`src/rtl/ra_stack.sv`:
```
// ra_stack: return-address spill stack sitting in front of the register file RA port.
// A call saves the live RA and loads the link address; a return restores the saved RA.
module ra_stack #(
   parameter int WIDTH = 16,
   parameter int DEPTH = 8,
   parameter int PTR_W = 3
) (
   input  logic             clk,
   input  logic             reset,
   input  logic             call,
   input  logic             ret,
   input  logic [WIDTH-1:0] link_addr,
   input  logic [WIDTH-1:0] ra_cur,
   input  logic             clr_err,
   output logic [WIDTH-1:0] ra_din,
   output logic             ra_we,
   output logic [WIDTH-1:0] jump_addr,
   output logic             ret_valid,
   output logic [PTR_W:0]   count,
   output logic             full,
   output logic             empty,
   output logic             overflow,
   output logic             underflow
);

   localparam logic [PTR_W:0] LP_DEPTH = (PTR_W+1)'(DEPTH);

   logic [WIDTH-1:0] r_mem [DEPTH];
   logic [PTR_W:0]   r_sp;
   logic             r_ovf;
   logic             r_unf;

   logic             w_full;
   logic             w_empty;
   logic             w_call_only;
   logic             w_ret_only;
   logic             w_tail;
   logic             w_push;
   logic             w_pop;
   logic             w_ovf_evt;
   logic             w_unf_evt;
   logic [PTR_W-1:0] w_wr_idx;
   logic [PTR_W-1:0] w_rd_idx;

   assign w_full      = (r_sp == LP_DEPTH);
   assign w_empty     = (r_sp == '0);
   assign w_call_only = call & ~ret;
   assign w_ret_only  = ret & ~call;
   assign w_tail      = call & ret;
   assign w_push      = w_call_only & ~w_full;
   assign w_pop       = w_ret_only & ~w_empty;
   assign w_ovf_evt   = w_call_only & w_full;
   assign w_unf_evt   = w_ret_only & w_empty;
   assign w_wr_idx    = r_sp[PTR_W-1:0];
   // When sp == DEPTH == 2^PTR_W the low bits wrap to 0, so sp-1 still lands on the top entry.
   assign w_rd_idx    = r_sp[PTR_W-1:0] - PTR_W'(1);

   always_comb begin
      ra_din = link_addr;
      if (w_ret_only) begin
         ra_din = r_mem[w_rd_idx];
      end
      ra_we     = ~reset & (w_push | w_pop | w_tail);
      jump_addr = ra_cur;
      ret_valid = ~reset & ret;
   end

   always_ff @(posedge clk) begin
      if (w_push) begin
         r_mem[w_wr_idx] <= ra_cur;
      end
   end

   always_ff @(posedge clk or posedge reset) begin
      if (reset) begin
         r_sp  <= '0;
         r_ovf <= 1'b0;
         r_unf <= 1'b0;
      end else begin
         if (w_push) begin
            r_sp <= r_sp + 1'b1;
         end else if (w_pop) begin
            r_sp <= r_sp - 1'b1;
         end
         // An error event in the same cycle as clr_err keeps the flag set.
         r_ovf <= w_ovf_evt | (r_ovf & ~clr_err);
         r_unf <= w_unf_evt | (r_unf & ~clr_err);
      end
   end

   assign count     = r_sp;
   assign full      = w_full;
   assign empty     = w_empty;
   assign overflow  = r_ovf;
   assign underflow = r_unf;

endmodule
```
`config.mk`:
```
export PLATFORM = asap7
export DESIGN_NAME = ra_stack
export DESIGN_NICKNAME = d
export VERILOG_FILES = /design/src/rtl/ra_stack.sv
export SDC_FILE = /design/constraint.sdc
export NUM_CORES = 1
export LEC_CHECK = 0
export BUFFER_PORTS_ARGS = -buffer_cell BUFx2_ASAP7_75t_R
export CAP_MARGIN = 20
export CELL_PAD_IN_SITES_DETAIL_PLACEMENT = 0
export CELL_PAD_IN_SITES_GLOBAL_PLACEMENT = 1
export CORE_MARGIN = 1.5
export CORE_UTILIZATION = 35
export CORNER = BC
export DETAILED_ROUTE_END_ITERATION = 12
export PLACE_DENSITY = 0.6
export SETUP_SLACK_MARGIN = 20.0
export SLEW_MARGIN = 20
export SYNTH_ARGS = -nofsm -noshare
export SYNTH_HDL_FRONTEND = slang
export SYNTH_SLANG_ARGS = --single-unit
```
`constraint.sdc`:
```
# times in ps, capacitances in fF
create_clock -name clk -period 250 [get_ports clk]
set_input_delay 50 -clock clk [delete_from_list [all_inputs] [get_ports clk]]
set_output_delay 50 -clock clk [all_outputs]
set_load 1 [all_outputs]
```
Word level (Yosys, flattened, before mapping)
Memory sizes are Yosys's and may differ from the RTL's.
Cells that the tools add are included.
{ "totals": {"in_bits": 37, "reg_bits": 6, "ram_bits": 128, "output_inout_bits": 42, "n_memories": 1, "elab_cells": 36} }
{ "op_classes": {"n_reduce_logical": 2, "n_eq_ne": 1, "n_bitwise": 21, "n_addsub": 3, "mux": 5} }
{ "mem_list": {"columns": ["memory", "depth", "word_bits", "rd", "rd_ports_with_merged_regs", "write_ports", "line_no", "source"], "rows": [
  ["r_mem", 8, 16, 1, 0, 1, "28", "logic [WIDTH-1:0] r_mem [DEPTH];"]
]} }
{ "ops": {"columns": ["operator", "count"], "rows": [
  ["2-to-1 mux 16 bit", 1],
  ["bitwise AND 1 bit", 11],
  ["2-to-1 mux 4 bit", 2],
  ["NOT 1 bit", 6],
  ["adder 4 x 1 -> 4 bit (second input constant)", 1],
  ["equality test 4 bit (second input constant)", 1],
  ["logical NOT 4 bit", 1],
  ["bitwise OR 1 bit", 4],
  ["subtractor 4 x 1 -> 4 bit (second input constant)", 1],
  ["subtractor 3 x 1 -> 3 bit (second input constant)", 1],
  ["2-to-1 mux 1 bit", 2],
  ["nonzero test 2 bit", 1]
]} }

Logic depth before layout (Yosys ltp)
Gate-level depths: netlist of run 1.
{ "depth": {"word_depth": 6, "ltp_mapped": 8, "ltp_nobuf": 4} }

Least setup slack after synthesis of run 1
OpenSTA, ideal clock, no wires.
{ "synth_path": {"kind": "register to output", "from": "register r_sp[0], in the netlist count[0]", "to": "output port ra_din[10]", "path_slack_ps": 26.1, "arrival_ps": 173.9, "t_required_ps": 200.0, "path_stages_with_launch": 6, "path_buffers": 1, "cell_sequence": "DFFASRHQNx1 NAND2x1 BUFx2 NAND2x1 AO222x2 AO31x2"} }
{ "synth_between": {"elab_chain_cells": 3} }
{ "synth_rtl": {"columns": ["item", "line_no", "source"], "rows": [
  ["start: declaration", "29", "logic [PTR_W:0] r_sp;"],
  ["start signal: assignment", "81", "r_sp <= r_sp + 1'b1;"],
  ["start signal: assignment", "83", "r_sp <= r_sp - 1'b1;"],
  ["subtractor 3 x 1 -> 3 bit", "56", "assign w_rd_idx = r_sp[PTR_W-1:0] - PTR_W'(1);"],
  ["memory (8 x 16 bit)", null, null],
  ["2-to-1 mux 16 bit", "60", "if (w_ret_only) begin"],
  ["end: declaration", "15", "output logic [WIDTH-1:0] ra_din,"]
]} }
Every way passes these cells.

Worst setup path in the final report of run 1
{ "layout_path": {"from": "register r_sp[1], in the netlist count[1]", "to": "output port ra_din[10]"} }
Same word-level chain as after synthesis.

==> out/metrics.cfg, run 1 <==
[power]
ir_drop_mv = 13.1
leakagePower_nw = 70.7
finalPower_mw = 4.86
power_density_mw_per_mm2 = 42900

[critical_path]
worstPathCellList = BUFx6f -> BUFx10 -> OR2x2 -> OAI21x1 -> AO222x2 -> AO31x2 -> BUFx3
cpPeakStageDelay_ps = 46
cp_num_buf_inv = 3
worstSetupEndpointType = output port
rr_worst_depth = 8
worstPathRequired_ps = 200
cp.depth = 7
critical_path.top_delay_family = buffers and inverters
critPathKind = reg2out
crit_slowest_cell = DFFASRHQNx1
cp-start-kind = flop
cp_data_arrival_time_ps = 247
critPathMaxFanout = 30

[timing]
max_slew_margin_pct = 81.3
clock_skew_ps = 3.65
fin_crit_sh_pct = 119
max_freq_ghz = 3.37
setup_tns_ps = -803
hold_viol = 0
finalCriticalPeriod_ps = 297
rsz0062_at_grt = true
setup_slack_ps = -46.8
worstMarginPinSlew_ps = 59.9
final-setup-viol-count = 19
drv_slew = 0

[synth]
synthCells = 719
yosysWarnings = 1
synth_cell_types = 36
syn_area_per_cell_um2 = 0.136
ys_seq_area_share_pct = 40.6
synth_ff_type = DFFHQNx1
synth.cell_area_um2 = 97.6
ys_async_sr_fraction_pct = 4.48
synth.ff_latch_count = 134

[global_route]
grt_pass1_wl_mm = 3.53
overflow = 0
grt_max_degree = 33
grtUsageTotal_pct = 7.28
grt_pass1_vias = 6219

[routing]
avgRoutedWirePerCell_um = 2.53
vias = 6863
drt-initial-drc-count = 115
first_pass_iters = 3
viasPerCell = 7.34
detail_route.wirelength_mm = 2.37
drc_errors = 0
antenna_left = 0

[clocking]
cts_tree = done
clk_latency_ps = 62
clock-sinks = 134
cts.path.max_buffers = 2
htreeDepth = 4
numCtsBuffers = 17
clock-root-buffer = BUFx4
path_clk_slew_ps = 13

[finish]
area_growth_pct = 16.1
stdcell_count = 935
num-fill-cells = 1302
fin_util_pct = 41.2
drive_above_1_share_pct = 46.9
diodes = 0
final_nets = 837

[placement]
dpl.hpwl_mm = 1.61
numPortBuffers = 78
dp.cells = 883
place_congestion = 0.530

[outcome]
violations = negative setup slack
status = finished, violations left

[min_path]
hp-class = in2reg
hold_depth = 3

[die]
die_h_um = 19.7
die_w_um = 19.7
rows = 61
start_util_pct = 35.5
die_area_um2 = 388
boundaryPins = 79
coreArea_um2 = 275

[job]
maxCapViolCount = 0

==> stage by stage <==
stage / setup slack [ps] / hold slack (ps) / cell area, um^2
3_5_place_dp: 4.46 / 43.7 / 103
3_3_place_gp: 5.76 / 43.8 / 103
4_1_cts: -43.8 / 2.98 / 113
6_report: -46.8 / 3.74 / 113
2_1_floorplan: 26.1 / 42.8 / 97.9
5_1_grt: -53.0 / 1.62 / 113
==> where the power goes <==
part | internal, mW | leakage (nW) | switching, mW
clock | 0.539 | 5.26 | 0.396
combinational | 1.21 | 46.6 | 0.940
sequential | 1.50 | 18.8 | 0.285
==> placed cells by master (no fill, tap or decap), types with 3 or more instances in the layout <==
master,n
TIEHIx1,6
AO21x1,36
INVx3,3
NAND2x1,123
BUFx12f,3
INVx5,3
NAND2x2,4
OR2x2,21
AOI221x1,10
OR3x1,10
AND4x1,12
DFFHQNx1,128
CKINVDCx5p33,4
BUFx10,17
NOR2x1,18
BUFx4f,4
OA21x2,113
BUFx3,32
OAI21x1,23
OR4x1,3
INVx1,42
DFFASRHQNx1,6
AO31x2,10
BUFx6f,19
AO222x2,19
BUFx2,73
OR5x1,7
OA211x2,11
AND2x2,27
==> tightest hold or removal path, stage by stage <==
cell	delay, ps
BUFx2	10
INVx1	5
AO32x1	13
==> sequential cells by signal, indices dropped and copies added, names as in the netlist <==
name / cells
r_mem: 128
count: 4
overflow: 1
underflow: 1
==> layer usage <==
layer  GRT usage (%)  part of all wire [%]  wire (um)
M2              16.7                    41        982
M3              14.4                    47       1120
M4              2.43                   7.7        182
M5              2.04                   3.5         83
M6                 0                     0          0
M7                 0                     0          0
==> timing repair <==
action / in CTS / in global routing
endpoints found under the hold margin: 5 / 0
hold buffers: 1 / 0
endpoints found under the setup margin: 25 / 36
gates resized for setup: 31 / 12
pin swaps: 1 / 5
cloned: 3 / 2
setup buffers: 12 / 2
==> area by class of cell <==
cell class	instances	area [um^2]	area share [%]
Tie cell	6	0.262	0.232
Clock inverter	11	2.01	1.77
Multi-Input combinational cell	465	49.2	43.4
Sequential cell	134	39.6	34.9
Clock buffer	21	4.48	3.95
Tap cell	122	3.56	3.14
Timing Repair Buffer	130	12.1	10.7
Inverter	46	2.13	1.88
==> logic make-up (layout without fill, tap and decap cells) <==
logic type / after synthesis / after routing / synth area share, %
xor+xnor: 3 / 3 / 0.493
other cells: 1 / 6 / 0.0448
buf+inv: 121 / 208 / 9.74
flops: 134 / 134 / 40.6
simple gates: 232 / 234 / 21.4
compound gates: 228 / 228 / 27.8
==> cells in the mapped netlist (3+ instances only) <==
master	instances	area, um^2
OR4x1	3	0.306
AOI221x1	10	2.04
BUFx3	16	1.40
AO31x2	10	2.33
OA21x2	113	11.5
AND2x2	29	2.54
BUFx2	46	3.35
NAND2x1	126	11.0
BUFx12f	7	1.84
AO21x1	36	3.15
AND4x1	12	1.22
OR5x1	7	0.816
DFFASRHQNx1	6	2.27
NOR2x1	19	1.66
OAI21x1	23	2.68
DFFHQNx1	128	37.3
INVx1	45	1.97
AO222x2	19	3.32
OA211x2	11	1.28
OR3x1	10	0.875
BUFx6f	5	0.729
OR2x2	21	1.84
==> worst paths after layout <==
path,from,to,slack (ps)
setup / recovery,count[1]$_DFFE_PP0P_,ra_din[10],-47
hold / removal,clr_err,underflow$_DFF_PP0_,4
setup reg to reg,count[1]$_DFFE_PP0P_,r_mem[0][13]$_DFFE_PP_,17
hold reg to reg,r_mem[6][1]$_DFFE_PP_,r_mem[6][1]$_DFFE_PP_,44
max in group asynchronous,reset,underflow$_DFF_PP0_,223
min in group asynchronous,reset,count[1]$_DFFE_PP0P_,12
Power figures use the tool's default switching activity.
==> run 2: changes to the inputs <==
--- a/config.mk
+++ b/config.mk
@@ -12,6 +12,7 @@
 export CORE_MARGIN = 1.5
 export CORE_UTILIZATION = 35
 export CORNER = BC
+export CTS_BUF_LIST = BUFx2_ASAP7_75t_R
 export DETAILED_ROUTE_END_ITERATION = 12
 export PLACE_DENSITY = 0.6
 export SETUP_SLACK_MARGIN = 20.0
==> run 2 against run 1 <==
Net effect:
- the run still ends with negative setup slack unresolved
- wire length about the same
- clock skew rose by 1.7 ps
- highest routed layer unchanged
- die area did not move
- register-to-register slack better by 3 ps
- worst setup slack better by 0.51 ps
- first-iteration DRC count grew 17%
- sequential share of layout area increased by 0.87 points
- final cell count increased by 0.11%
- largest power group unchanged
- critical path type unchanged
- via count up 0.45%
==> out/metrics.cfg, run 2 (synthesized netlist as in run 1, its figures left out) <==
[routing]
first_pass_iters = 4  ; +1
drc_errors = 0  ; unchanged
viasPerCell = 7.37  ; +0.34%
avgRoutedWirePerCell_um = 2.53  ; -0.15%
drt-initial-drc-count = 135  ; +17%
wl_m3_mm = 1.12  ; +0.27%
m4_length_um = 166  ; -8.8%
antenna_left = 0  ; unchanged
detail_route.wirelength_mm = 2.37  ; about the same
wirelength_m2_um = 990  ; +0.81%
vias = 6894  ; +0.45%

[timing]
setup_slack_ps = -46.3  ; +0.509 ps
final-setup-viol-count = 19  ; unchanged
hold_viol = 0  ; unchanged
setup_tns_ps = -811  ; -7.65 ps
clock_skew_ps = 5.38  ; +1.73 ps
worstMarginPinSlew_ps = 59.8  ; -0.0508 ps
max_slew_margin_pct = 81.3  ; about the same
fin_crit_sh_pct = 119  ; -0.20 points
max_freq_ghz = 3.38  ; +0.17%
rsz0062_at_grt = true
drv_slew = 0  ; unchanged
finalCriticalPeriod_ps = 296  ; -0.509 ps

[job]
maxCapViolCount = 0  ; unchanged

[die]
start_util_pct = 35.5  ; unchanged
rows = 61  ; unchanged
die_area_um2 = 388  ; unchanged
die_w_um = 19.7  ; unchanged
die_h_um = 19.7  ; unchanged
coreArea_um2 = 275  ; unchanged
boundaryPins = 79  ; unchanged

[critical_path]
worstSetupEndpointType = output port
cp-start-kind = flop
crit_path_end = ra_din[5]
cp_data_arrival_time_ps = 246  ; about the same
critPathKind = reg2out
critPathMaxFanout = 30  ; unchanged
rr_worst_depth = 8  ; unchanged
ff2ff_setup_slack_ps = 20  ; +3 ps
r2r_start = count[1]$_DFFE_PP0P_
reg2reg_to = r_mem[0][13]$_DFFE_PP_
worstPathRequired_ps = 200  ; about the same
cp-startpoint = count[1]$_DFFE_PP0P_

[clocking]
cts.path.max_buffers = 2  ; unchanged
path_clk_slew_ps = 32  ; +19 ps
clk_latency_ps = 61  ; about the same
htreeDepth = 4  ; unchanged
clock-sinks = 134  ; unchanged
numCtsBuffers = 17  ; unchanged
cts_tree = done
clock-root-buffer = BUFx2

[finish]
drive_above_1_share_pct = 47.1  ; +0.19 points
regMostFlops = r_mem
area_growth_pct = 13.3
largest_reg_flops = 128  ; unchanged
diodes = 0  ; unchanged
layout_common_cells = DFFHQNx1, NAND2x1, OA21x2
final_nets = 838  ; +0.12%
layout_commonest_cell = DFFHQNx1
final_cell_area_um2 = 111  ; -2.4%

[placement]
dpl.hpwl_mm = 1.61  ; unchanged
numPortBuffers = 78  ; unchanged
postPlaceCellArea_um2 = 103  ; unchanged
place_congestion = 0.530  ; unchanged

[power]
leakagePower_nw = 67.5  ; -4.4%
power_density_mw_per_mm2 = 40100  ; -6.5%
ir_drop_mv = 12.6  ; -3.4%
finalPower_mw = 4.43  ; -8.8%

[outcome]
violations = negative setup slack
status = finished, violations left

[min_path]
hp-class = in2async

[global_route]
grt_max_degree = 33  ; unchanged
grt_pass1_vias = 6215  ; -0.064%
overflow = 0  ; unchanged
grtUsageTotal_pct = 7.29  ; +0.0091 points
grt_pass1_wl_mm = 3.54  ; +0.14%

-- run 2: cell types whose count changed in the layout (fill, tap and decap cells not counted), moves of 2 or more --
cell and delta:
BUFx2 +20, BUFx10 -16, BUFx4f -3, BUFx24 -2, BUFx3 -2, INVx2 +2
INVx4 +2
-- run 2: timing repair --
action                                  CTS  global route
gates cloned                              3             2
gates resized for setup                  35             9
hold buffers                              2             0
setup buffers                            14             0
endpoints found under the setup margin   30            34
pin swaps                                 1             3
endpoints found under the hold margin     8             0
-- run 2: worst min-delay path by stage --
stage          slack [ps]  cells after the start                     end              startpoint
2_1_floorplan          43                      2   r_mem[6][1]$_DFFE_PP_   r_mem[6][1]$_DFFE_PP_
3_3_place_gp           44                      2  r_mem[4][14]$_DFFE_PP_  r_mem[4][14]$_DFFE_PP_
3_5_place_dp           44                      2   r_mem[6][1]$_DFFE_PP_   r_mem[6][1]$_DFFE_PP_
4_1_cts                 6                      2  r_mem[4][11]$_DFFE_PP_              ra_cur[11]
5_1_grt                 3                      2  r_mem[6][11]$_DFFE_PP_              ra_cur[11]
6_report                9                      3    count[3]$_DFFE_PP0P_                   reset
-- run 2: where the power goes --
| part | internal [mW] | total [mW] | switching (mW) |
|---|---|---|---|
| Clock | 0.141 | 0.506 | 0.365 |
| Sequential | 1.49 | 1.77 | 0.285 |
| Combinational | 1.21 | 2.15 | 0.944 |
| Total | 2.84 | 4.43 | 1.59 |
-- run 2: worst max-delay path, stage by stage (launching register included) --
cell and delay, ps:
DFFASRHQNx1 49, BUFx6f 21, BUFx10 23, OR2x2 19
OAI21x1 7, AO222x2 32, AO31x2 15, BUFx2 14
-- run 2: final cells by class --
cell class	instances	area, um^2
Fill cell	1311	164
Inverter	46	2.13
Tie cell	6	0.262
Sequential cell	134	39.6
Tap cell	122	3.56
Multi-Input combinational cell	465	49.3
Timing Repair Buffer	131	12.2
Clock buffer	17	1.24
Clock inverter	15	2.30
-- run 2: metal layers --
layer,up-vias,part of all wire (%),track usage (%)
M1,2609,-,-
M2,3858,42,16.8
M3,348,47,14.3
M4,79,7.0,2.23
M5,0,3.7,2.24
M6,0,0,0
M7,-,0,0
-- run 2: per-stage QoR --
step	instances	utilization, %	hold slack, ps	worst slack [ps]
finish	936	40.2	8.59	-46.3
global route	936	40.2	3.18	-55.6
detailed placement	883	37.6	43.7	4.46
floorplan	724	-	42.8	26.1
CTS	934	40.1	6.25	-47.2
global placement	883	37.6	43.8	5.76
